**config.mk**
```make
export PLATFORM = asap7
export DESIGN_NAME = fpga_cfg_chain_ctrl
export DESIGN_NICKNAME = d
export VERILOG_FILES = /design/src/rtl/fpga_cfg_chain_ctrl.sv
export SDC_FILE = /design/constraint.sdc
export NUM_CORES = 1
export LEC_CHECK = 0
export ABC_AREA = 0
export BUFFER_PORTS_ARGS = -buffer_cell BUFx2_ASAP7_75t_R
export CAP_MARGIN = 40
export CORE_UTILIZATION = 49
export CORNER = WC
export CTS_BUF_LIST = BUFx8_ASAP7_75t_R
export DETAILED_ROUTE_END_ITERATION = 10
export PLACE_DENSITY = 0.74
export SYNTH_ARGS = -nofsm -noshare
export SYNTH_HDL_FRONTEND = slang
export SYNTH_SLANG_ARGS = --single-unit
```
**constraint.sdc**
```tcl
# times in ps, capacitances in fF
create_clock -name clk_i -period 870 [get_ports clk_i]
set_input_delay 87 -clock clk_i [delete_from_list [all_inputs] [get_ports clk_i]]
set_output_delay 87 -clock clk_i [all_outputs]
set_load 2 [all_outputs]
```
**src/rtl/fpga_cfg_chain_ctrl.sv**
```systemverilog
// Serial loader for a chain of fpga_dffer configuration cells: accepts words over
// valid/ready and shifts CHAIN_LEN bits into the chain LSB first, then holds it.
module fpga_cfg_chain_ctrl #(
    parameter int CHAIN_LEN = 64,
    parameter int WORD_W    = 8,
    parameter int CNT_W     = $clog2(CHAIN_LEN + 1)
) (
    input  logic              clk_i,
    input  logic              reset_i,
    input  logic              start_i,
    input  logic              abort_i,
    input  logic [WORD_W-1:0] wdata_i,
    input  logic              wvalid_i,
    output logic              wready_o,
    output logic              cfg_e_o,
    output logic              cfg_d_o,
    output logic              busy_o,
    output logic              done_o,
    output logic [CNT_W-1:0]  bit_cnt_o
);

    // state | meaning
    // IDLE  | chain untouched, waiting for start
    // LOAD  | ready for the next configuration word, chain holds
    // SHIFT | one bit per cycle into the chain head, enable high
    // DONE  | CHAIN_LEN bits shifted, chain holds, done level high
    typedef enum logic [1:0] {IDLE, LOAD, SHIFT, DONE} state_t;

    localparam int IDX_W = $clog2(WORD_W + 1);

    state_t            state, state_nx;
    logic [WORD_W-1:0] shreg, shreg_nx;
    logic [CNT_W-1:0]  bit_cnt, bit_cnt_nx;
    logic [IDX_W-1:0]  word_left, word_left_nx;
    logic              last_bit;
    logic              last_in_word;

    assign bit_cnt_o    = bit_cnt;
    assign last_bit     = (bit_cnt == CNT_W'(CHAIN_LEN - 1));
    assign last_in_word = (word_left == '0);

    always_comb begin
        state_nx     = state;
        shreg_nx     = shreg;
        bit_cnt_nx   = bit_cnt;
        word_left_nx = word_left;
        if (abort_i) begin
            state_nx = IDLE;
        end else begin
            case (state)
                IDLE: begin
                    if (start_i) begin
                        state_nx   = LOAD;
                        bit_cnt_nx = '0;
                    end
                end
                LOAD: begin
                    // wready_o is high for the whole LOAD state, so valid alone completes the handshake
                    if (wvalid_i) begin
                        state_nx     = SHIFT;
                        shreg_nx     = wdata_i;
                        word_left_nx = IDX_W'(WORD_W - 1);
                    end
                end
                SHIFT: begin
                    shreg_nx     = shreg >> 1;
                    bit_cnt_nx   = bit_cnt + 1'b1;
                    word_left_nx = word_left - 1'b1;
                    if (last_bit)
                        state_nx = DONE;
                    else if (last_in_word)
                        state_nx = LOAD;
                end
                DONE: begin
                    if (start_i) begin
                        state_nx   = LOAD;
                        bit_cnt_nx = '0;
                    end
                end
                default: state_nx = IDLE;
            endcase
        end
    end

    // Outputs are decoded from the next state and registered so the fabric enable is glitch-free.
    always_ff @(posedge clk_i or posedge reset_i) begin
        if (reset_i) begin
            state     <= IDLE;
            shreg     <= '0;
            bit_cnt   <= '0;
            word_left <= '0;
            wready_o  <= 1'b0;
            cfg_e_o   <= 1'b0;
            cfg_d_o   <= 1'b0;
            busy_o    <= 1'b0;
            done_o    <= 1'b0;
        end else begin
            state     <= state_nx;
            shreg     <= shreg_nx;
            bit_cnt   <= bit_cnt_nx;
            word_left <= word_left_nx;
            wready_o  <= (state_nx == LOAD);
            cfg_e_o   <= (state_nx == SHIFT);
            cfg_d_o   <= (state_nx == SHIFT) && shreg_nx[0];
            busy_o    <= (state_nx == LOAD) || (state_nx == SHIFT);
            done_o    <= (state_nx == DONE);
        end
    end

endmodule

```
**After elaboration in Yosys (flattened, before gate mapping)**

Cells that the tools add are included.

- Bits in registers: 26
- Bits of input ports: 13
- Output and inout bits: 12
- Word-level logic and storage cells: 44

- $add $sub $neg: 2
- Equality and inequality tests: 9
- Mux-type cells: 13
- Bitwise gates (word level): 1
- Reduce and logical (&&, ||, !) cells: 9

Operator list:

| operator | count |
|---|---|
| 8-bit case mux with 2 select lines | 1 |
| 7-bit case mux with 2 select lines | 1 |
| 2-bit 2-to-1 mux | 5 |
| 2-bit == test, second input constant | 4 |
| 8-bit 2-to-1 mux | 1 |
| 4-bit case mux with 2 select lines | 1 |
| 7-bit by 1-bit adder with 7-bit output, second input constant | 1 |
| 7-bit by 6-bit == test with 1-bit output, second input constant | 1 |
| 7-bit 2-to-1 mux | 1 |
| 2-bit case mux with 3 select lines | 1 |
| 3-bit AND reduction | 2 |
| 2-bit by 1-bit == test with 1-bit output, second input constant | 2 |
| 4-bit zero test | 1 |
| 4-bit 2-to-1 mux | 1 |
| 2-bit nonzero test | 2 |
| 4-bit by 1-bit subtractor with 4-bit output, second input constant | 1 |
| 2-bit zero test | 1 |
| 2-bit by 1-bit != test with 1-bit output, second input constant | 1 |
| 2-bit != test, second input constant | 1 |
| 2-bit OR reduction | 1 |
| 1-bit logical AND | 1 |
| 1-bit logical OR | 1 |
| 1-bit 2-to-1 mux | 1 |
| 1-bit NOT | 1 |

**Logic depth before layout (Yosys ltp)**

Gate-level depths: netlist of run 1.

- Word-level depth: 7
- Gate-level depth with buffers: 7
- Depth with buffers taken out: 5

**Worst setup path before layout of run 1**

OpenSTA, ideal clock, no wires.

- Path type: reg2reg
- Start: register state[1]
- End: register bit_cnt[5], in the netlist bit_cnt_o[5]
- Setup time: 37.4 ps
- Data arrival time: 337.5 ps
- Data required time: 832.6 ps
- Path slack: 495.1 ps
- Cell stages (with the launch flop): 5
- Path buffers: 0
- Period minus slack after synthesis: 374.9 ps
- Cells stage by stage: DFFASRHQNx1 > MAJx2 > OR5x1 > OR3x1 > AOI21x1

- Word-level cells in the longest chain between the ends: 4
- Elaborated cells on any way between the ends: 8
- Those cells by class: eq/ne (3); mux (1); reduce/logical (4)

RTL lines:

| item | RTL line | source |
|---|---|---|
| from (decl) | 31 | `state_t state, state_nx;` |
| from (signal assigned) | 98 | `state <= state_nx;` |
| 2-bit == test or 2-bit zero test (tied branches) | 50 | `case (state)` |
| 2-bit OR reduction (no line) | n/a |  |
| 2-bit by 1-bit != test with 1-bit output (no line) or 2-bit nonzero test (tied branches) | n/a |  |
| 3-bit AND reduction (no line) | n/a |  |
| to (signal assigned) | 100 | `bit_cnt <= bit_cnt_nx;` |
| to (decl) | 33 | `logic [CNT_W-1:0] bit_cnt, bit_cnt_nx;` |

Several ways; a longest one is shown, not always the timed one.
A chain may end at the register's enable or synchronous reset.

**Worst setup path in the final report of run 1**

- Start: register state[0]
- End: register bit_cnt[3], in the netlist bit_cnt_o[3]

Same word-level chain as after synthesis.

==> metrics.log, run 1 <==
INFO  metric run_status = complete, no violations
INFO  metric yosysTopAreaCell = DFFASRHQNx1_ASAP7_75t_R
INFO  metric slowest_delay = 169 ps
INFO  metric ys_seq_elements = 26
INFO  metric hold_violation_count_in_the_final_report = 0
INFO  metric dr.first_iter.drc_count = 15
INFO  metric grtUsageTotal = 6.779%
INFO  metric cp_cell_sequence = INVx2 > MAJx2 > OR5x1 > XNOR2x2 > AND2x2
INFO  metric critPathLaunch = state[0]$_DFF_PP0_
INFO  metric cts_num_sinks = 26
INFO  metric criticalPathCategory = flip-flop to flip-flop
INFO  metric post_synth_xor_area_fraction = 0.7908%
INFO  metric areal_power_density_over_the_cells = 3322 nW/µm²
INFO  metric grt_pass1_wl = 595 µm
INFO  metric yosys.area_share.simple = 16.68%
INFO  metric largest_family_of_logic_cells_by_synthesized_area = compound AO/OA/AOI/OAI gates
INFO  metric whs_path_depth = 2
INFO  metric clk_pin_slew = 26 ps
INFO  metric ir_drop = 1.462 mV
INFO  metric timing_max_transition_violations_final = 0
INFO  metric syn_to_final_growth = 21.42%
INFO  metric total_of_max_cap_violations = 0
INFO  metric synth_cell_types = 32
INFO  metric setup_tns = 0 ps
INFO  metric reg2regPathDepth = 5
INFO  metric placedCellCount = 233
INFO  metric top_cells_by_area_in_the_synthesized_netlist = DFFASRHQNx1_ASAP7_75t_R 49%, INVx1_ASAP7_75t_R 6.7%, AO32x1_ASAP7_75t_R 4.6%, AO22x1_ASAP7_75t_R 3.9%, OA21x2_ASAP7_75t_R 3.0%
INFO  metric grt_pass1_vias = 1365
INFO  metric drt-vias-per-instance = 6.169
INFO  metric clock-root-buffer = BUFx8_ASAP7_75t_R
INFO  metric grt_util_m3 = 13.39%
INFO  metric setup_viol = 0
INFO  metric h-tree-depth = 1
INFO  metric gr-usage-m4 = 2.041%
INFO  metric floorplan.initialDensity = 51.25%
INFO  metric cts_tree = done
INFO  metric post_drt_wl_per_cell = 1.574 µm
INFO  metric worst_skew_pair.late_latency = 65 ps
INFO  metric critical_path_required = 907 ps
INFO  metric chipWidth = 8.433 µm
INFO  metric reg2reg_setup_slack = 408 ps
INFO  metric yosys_warnings = 1
INFO  metric die_area = 71.12 µm²
INFO  metric path_depth = 5
INFO  metric grt_max_degree = 27
INFO  metric cp-endpoint = bit_cnt_o[3]$_DFFE_PP0P_
INFO  metric num-fill-cells = 218
INFO  metric slowest_stage = DFFASRHQNx1_ASAP7_75t_R
INFO  metric vias_after_detailed_routing = 1462
INFO  metric floorplan.die.height = 8.433 µm
INFO  metric period_share = 53.14%
INFO  metric dp.final_hpwl = 280.4 µm
INFO  metric detail_route.wirelength = 373 µm
INFO  metric worstMarginPinSlew = 196.3 ps
INFO  metric critPathLaunchType = flip-flop
INFO  metric globalRoute.totalOverflow = 0
INFO  metric core_area = 39.57 µm²
INFO  metric critPathArrivalTime = 499 ps
INFO  metric timing.hold.worst.class = primary input to flip-flop
INFO  metric area_fraction_in_compound_gates_after_synthesis = 23.08%
INFO  metric finalClockSkew = 3.082 ps
INFO  metric stdcell_count = 237
INFO  metric postSynthAreaPerCell = 0.1408 µm²
INFO  metric power.static_leakage = 229.0 nW
INFO  metric grt_setup_unrepaired = false
INFO  metric gp_routability_congestion = 0.4897
INFO  metric finish.instance_area = 24.63 µm²
INFO  metric timing.slew.headroom = 38.66%
INFO  metric cp_max_fo = 17
INFO  metric worst_setup_path_end_kind = flip-flop
INFO  metric cts_made_buffers = 3
INFO  metric fmaxAchievable = 2163 MHz
INFO  metric detailedRoute.firstPassIterationCount = 2
INFO  metric drive_above_1_share = 26.70%
INFO  metric antenna-diode-count = 0
INFO  metric yosysTopAreaCellShare = 48.60%
INFO  metric dpl-instance-area = 23.93 µm²
INFO  metric post_cts_resized = 0
INFO  metric path_buf_inv = 1
INFO  metric timing.critical_path.max_delay_family = flip-flops
INFO  metric postCtsSetupBuffers = 0
INFO  metric synth.yosys.seq_area_share = 48.60%
INFO  metric ant_nets = 0
INFO  metric row_count = 23
INFO  metric design.final.nets = 205
INFO  metric crit-reg2reg-launch = state[0]$_DFF_PP0_
INFO  metric detail_route.drc_violations = 0
INFO  metric io_pins = 25
INFO  metric worstHoldStart = wdata_i[7]
INFO  metric busiest_layer = M2
INFO  metric postCtsHoldBufs = 0
INFO  metric layout_min_cycle_time = 462.3 ps
INFO  metric hold_slack = 57.96 ps
INFO  metric clock_path_buffers = 2
INFO  metric syn-cell-area = 20.28 µm²
INFO  metric post_synth_inst_count = 144
INFO  metric synth_adder_area_share = 0.6470%
INFO  metric io_buffers = 24
INFO  metric worstReg2RegEnd = bit_cnt_o[3]$_DFFE_PP0P_
INFO  metric grt.m2_usage = 14.29%
cell usage in the layout (no fill, tap or decap), drive strengths merged:
cell type	instances
AND2	5
AND3	6
AND4	2
AND5	1
AO21	6
AO22	6
AO221	2
AO32	8
AOI21	1
AOI22	1
BUF	29
DFFASRHQN	26
INV	32
MAJ	1
NAND2	6
NOR2	5
OA21	6
OA211	1
OA22	3
OA31	1
OAI21	3
OAI22	1
OR2	2
OR3	6
OR4	3
OR5	1
TIEHI	26
XNOR2	1
registers in the layout (all words and copies together), names as in the netlist:
signal / flops
wready_o: 1
state: 2
bit_cnt_o: 7
word_left: 4
done_o: 1
cfg_d_o: 1
shreg: 8
cfg_e_o: 1
busy_o: 1
cell type report:
| class | count | area (µm²) | share of cell area, % |
|---|---|---|---|
| Tap cell | 46 | 1.341 | 5.447 |
| Tie cell | 26 | 1.137 | 4.618 |
| Clock buffer | 4 | 0.6998 | 2.842 |
| Sequential cell | 26 | 9.856 | 40.02 |
| Multi-Input combinational cell | 78 | 8.354 | 33.93 |
| Timing Repair Buffer | 25 | 1.823 | 7.401 |
| Inverter | 32 | 1.414 | 5.743 |
synthesized netlist by cell type:
master / n
INVx1_ASAP7_75t_R: 31
DFFASRHQNx1_ASAP7_75t_R: 26
AO32x1_ASAP7_75t_R: 8
AO21x1_ASAP7_75t_R: 6
AO22x1_ASAP7_75t_R: 6
NAND2x1_ASAP7_75t_R: 6
OA21x2_ASAP7_75t_R: 6
OR3x1_ASAP7_75t_R: 6
AND2x2_ASAP7_75t_R: 5
AND3x1_ASAP7_75t_R: 5
NOR2x1_ASAP7_75t_R: 5
BUFx2_ASAP7_75t_R: 4
OA22x2_ASAP7_75t_R: 3
OAI21x1_ASAP7_75t_R: 3
OR4x1_ASAP7_75t_R: 3
AND4x1_ASAP7_75t_R: 2
AO221x1_ASAP7_75t_R: 2
BUFx3_ASAP7_75t_R: 2
OR2x2_ASAP7_75t_R: 2
AND3x2_ASAP7_75t_R: 1
AND5x1_ASAP7_75t_R: 1
AOI21x1_ASAP7_75t_R: 1
AOI22x1_ASAP7_75t_R: 1
BUFx6f_ASAP7_75t_R: 1
INVx2_ASAP7_75t_R: 1
MAJx2_ASAP7_75t_R: 1
OA211x2_ASAP7_75t_R: 1
OA31x2_ASAP7_75t_R: 1
OAI22x1_ASAP7_75t_R: 1
OR5x1_ASAP7_75t_R: 1
TIEHIx1_ASAP7_75t_R: 1
XNOR2x2_ASAP7_75t_R: 1
how the worst min path moves through the flow:
| stage | end | slack [ps] |
|---|---|---|
| 2_1_floorplan | bit_cnt_o[5]$_DFFE_PP0P_ | 85 |
| 3_5_place_dp | bit_cnt_o[5]$_DFFE_PP0P_ | 92 |
| 3_3_place_gp | bit_cnt_o[5]$_DFFE_PP0P_ | 90 |
| 6_report | shreg[7]$_DFFE_PP0P_ | 58 |
| 5_1_grt | shreg[7]$_DFFE_PP0P_ | 57 |
| 4_1_cts | shreg[7]$_DFFE_PP0P_ | 57 |
metal layers:
metal | wire length, µm | vias to the layer above
M4 | 34 | 21
M2 | 132 | 792
M5 | 25 | 0
M3 | 181 | 89
M6 | 0 | 0
M1 | - | 560
M7 | 0 | -
where the power goes:
group	switching [mW]	leakage (nW)	total [mW]	internal [mW]
logic	0.0118	160	0.0234	0.0115
registers	0.00592	55.4	0.0380	0.0320
clock network	0.00812	13.2	0.0203	0.0122
stage by stage:
step                total power [mW]  setup WS, ps  utilization (%)
global placement             0.06094         420.6            60.46
floorplan                    0.05768         495.1                -
global route                 0.08467         397.4            62.23
finish                       0.08180         407.7            62.23
detailed placement           0.06179         411.7            60.46
CTS                          0.08204         409.7            62.23
kinds of logic (layout without fill, tap and decap cells):
family	after synthesis	in the layout
AOI/OAI and AO/OA	39	39
buffers and inverters	39	61
and+or+nand+nor	37	37
DFF	26	26
adders and majority gates	1	1
other	1	26
xor gates and xnor gates	1	1
(Power assumes the default switching activity.)
==> run 2: changes to the inputs <==
clock period = 470 ps   (was 870 ps; I/O delays follow)
==> run 2 against run 1 <==
Clock skew up 0.27 ps; utilization up 0.18 points; sequential cell count unchanged; register-to-register slack worse by 350 ps; worst hold slack worse by 40 ps; largest power group unchanged.
==> metrics.log, run 2 (synthesized netlist as in run 1, its figures left out) <==
INFO  metric worst_setup_path_end_kind = flip-flop
INFO  metric post_cts_resized = 0 (unchanged)
INFO  metric seqCellArea = 9.856 µm² (unchanged)
INFO  metric grt_setup_unrepaired = false
INFO  metric areal_power_density_over_the_cells = 6143 nW/µm² (+85%)
INFO  metric clock-root-buffer = BUFx8_ASAP7_75t_R
INFO  metric h-tree-depth = 1 (unchanged)
INFO  metric uppermost_routed_layer = M5
INFO  metric antenna-diode-count = 0 (unchanged)
INFO  metric layout.cells.most_common = INVx1_ASAP7_75t_R
INFO  metric timing.slew.headroom = 47.84% (+9.2 points)
INFO  metric postCtsSetupBuffers = 0 (unchanged)
INFO  metric top_reg_by_flops = shreg
INFO  metric routed_wl_m4 = 34 µm (unchanged)
INFO  metric cp_max_fo = 15 (-2)
INFO  metric wl_m2 = 133 µm (+0.76%)
INFO  metric critPathArrivalTime = 455 ps (-44 ps)
INFO  metric io_pins = 25 (unchanged)
INFO  metric slowest_stage = DFFASRHQNx1_ASAP7_75t_R
INFO  metric grtUsageTotal = 7.012% (+0.23 points)
INFO  metric hold_violation_count_in_the_final_report = 0 (unchanged)
INFO  metric setup_viol = 0 (unchanged)
INFO  metric clock_path_buffers = 2 (unchanged)
INFO  metric fmaxAchievable = 2403 MHz (+11%)
INFO  metric globalRoute.totalOverflow = 0 (unchanged)
INFO  metric num-fill-cells = 227 (+4.1%)
INFO  metric design.final.nets = 206 (+0.49%)
INFO  metric detailedRoute.firstPassIterationCount = 3 (+1)
INFO  metric drive_above_1_share = 27.08% (+0.38 points)
INFO  metric worstMarginPinSlew = 166.9 ps (-29.38 ps)
INFO  metric postCtsHoldBufs = 0 (unchanged)
INFO  metric multiInputGateArea = 8.354 µm² (unchanged)
INFO  metric run_status = complete, no violations
INFO  metric cts_num_sinks = 26 (unchanged)
INFO  metric critical_path_required = 508 ps (-398 ps)
INFO  metric grt_max_degree = 17 (-37%)
INFO  metric floorplan.initialDensity = 51.25% (unchanged)
INFO  metric period_share = 88.56% (+35 points)
INFO  metric dr.first_iter.drc_count = 48 (+33)
INFO  metric setup_tns = 0 ps (unchanged)
INFO  metric hold_slack = 17.61 ps (-40.35 ps)
INFO  metric critPathMostFrequentCell = AND2x2_ASAP7_75t_R
INFO  metric die_area = 71.12 µm² (unchanged)
INFO  metric detail_route.drc_violations = 0 (unchanged)
INFO  metric total_of_max_cap_violations = 0 (unchanged)
INFO  metric io_buffers = 24 (unchanged)
INFO  metric finalClockSkew = 3.355 ps (+0.2733 ps)
INFO  metric timing_max_transition_violations_final = 0 (unchanged)
INFO  metric row_count = 23 (unchanged)
INFO  metric power.static_leakage = 230.0 nW (+0.45%)
INFO  metric drt-vias-per-instance = 6.218 (+0.81%)
INFO  metric ant_nets = 0 (unchanged)
INFO  metric floorplan.die.height = 8.433 µm (unchanged)
INFO  metric layout_common_cells = 31 x INVx1_ASAP7_75t_R, 26 x DFFASRHQNx1_ASAP7_75t_R, 26 x TIEHIx1_ASAP7_75t_R, 26 x BUFx2_ASAP7_75t_R, 8 x AO32x1_ASAP7_75t_R
INFO  metric cts_tree = done
INFO  metric grt_pass1_vias = 1384 (+1.4%)
INFO  metric worst_skew_pair.late_latency = 65 ps (about the same)
INFO  metric clk_pin_slew = 26 ps (about the same)
INFO  metric syn_to_final_growth = 21.78%
INFO  metric dp.final_hpwl = 292.4 µm (+4.3%)
INFO  metric detail_route.wirelength = 381 µm (+2.1%)
INFO  metric vias_after_detailed_routing = 1480 (+1.2%)
INFO  metric chipWidth = 8.433 µm (unchanged)
INFO  metric final_critical_path_setup_slack = 53.77 ps (-353.9 ps)
INFO  metric critPathLaunchType = flip-flop
INFO  metric post_drt_wl_per_cell = 1.601 µm (+1.7%)
INFO  metric flip_flop_count_of_the_largest_register_all_copies_and_words_added = 8 (unchanged)
INFO  metric timing.hold.worst.class = primary input to flip-flop
INFO  metric grt_pass1_wl = 627 µm (+5.4%)
INFO  metric post-place-ws = 59.64 ps (-352.1 ps)
INFO  metric layout_min_cycle_time = 416.2 ps (-46.11 ps)
INFO  metric criticalPathCategory = flip-flop to flip-flop
INFO  metric ir_drop = 2.438 mV (+67%)
INFO  metric slowest_delay = 118 ps (-51 ps)
INFO  metric cp_cell_sequence = INVx1 > AND2x2 > OA21x2 > AO21x1 > AND2x2
INFO  metric core_area = 39.57 µm² (unchanged)
INFO  metric gp_routability_congestion = 0.5122 (+4.6%)
INFO  metric cts_made_buffers = 3 (unchanged)
INFO  metric wl_m3 = 190 µm (+5.0%)
[run 2: cell types whose count changed in the layout (fill, tap and decap cells not counted), sizes merged]
cell  delta
BUF      +1
[run 2: layout make-up]
class	count	area share, %
repair buffers	26	7.674
multi-input cells	78	33.83
well taps	46	5.431
inverters	32	5.726
clock buffers	4	2.834
tie cells	26	4.604
flip-flops and latches	26	39.91
[run 2: worst max-delay path, delay by kind of cell (launching register included)]
kind / cells / cell delay [ps]
flip-flops: 1 / 118
AND/OR/NAND/NOR: 2 / 98
buffers and inverters: 1 / 95
AO/OA/AOI/OAI: 2 / 78
[run 2: path summary, 6_finish.rpt]
kind | cells after the start | from | endpoint | slack [ps]
setup reg to reg | 5 | state[1]$_DFF_PP0_ | word_left[2]$_DFFE_PP0P_ | 54
hold / removal | 2 | wdata_i[7] | shreg[7]$_DFFE_PP0P_ | 18
setup / recovery | 5 | state[1]$_DFF_PP0_ | word_left[2]$_DFFE_PP0P_ | 54
max in group asynchronous | 3 | reset_i | cfg_d_o$_DFF_PP0_ | 316
hold reg to reg | 1 | bit_cnt_o[5]$_DFFE_PP0P_ | bit_cnt_o[5]$_DFFE_PP0P_ | 91
min in group asynchronous | 2 | reset_i | shreg[5]$_DFFE_PP0P_ | 21
[run 2: through the flow]
stage / util (%) / cell area (µm²) / power (mW) / instances
after floorplan: - / 21.37 / 0.1066 / 169
after global placement: 60.65 / 24.00 / 0.1132 / 234
after detailed placement: 60.65 / 24.00 / 0.1146 / 234
after CTS: 62.42 / 24.70 / 0.1522 / 238
after global routing: 62.42 / 24.70 / 0.1574 / 238
final: 62.42 / 24.70 / 0.1517 / 238
[run 2: power breakdown]
group          leakage [nW]  internal (mW)  switching [mW]
clock                  13.2         0.0226          0.0153
sequential             55.4         0.0593          0.0101
combinational           161         0.0214          0.0229
total                   230          0.103          0.0482
[run 2: routing by layer]
metal / up-vias / track usage [%]
M4: 21 / 2.161
M1: 562 / -
M5: 0 / 2.773
M3: 95 / 14.50
M6: 0 / 0
M2: 802 / 14.90
M7: - / 0
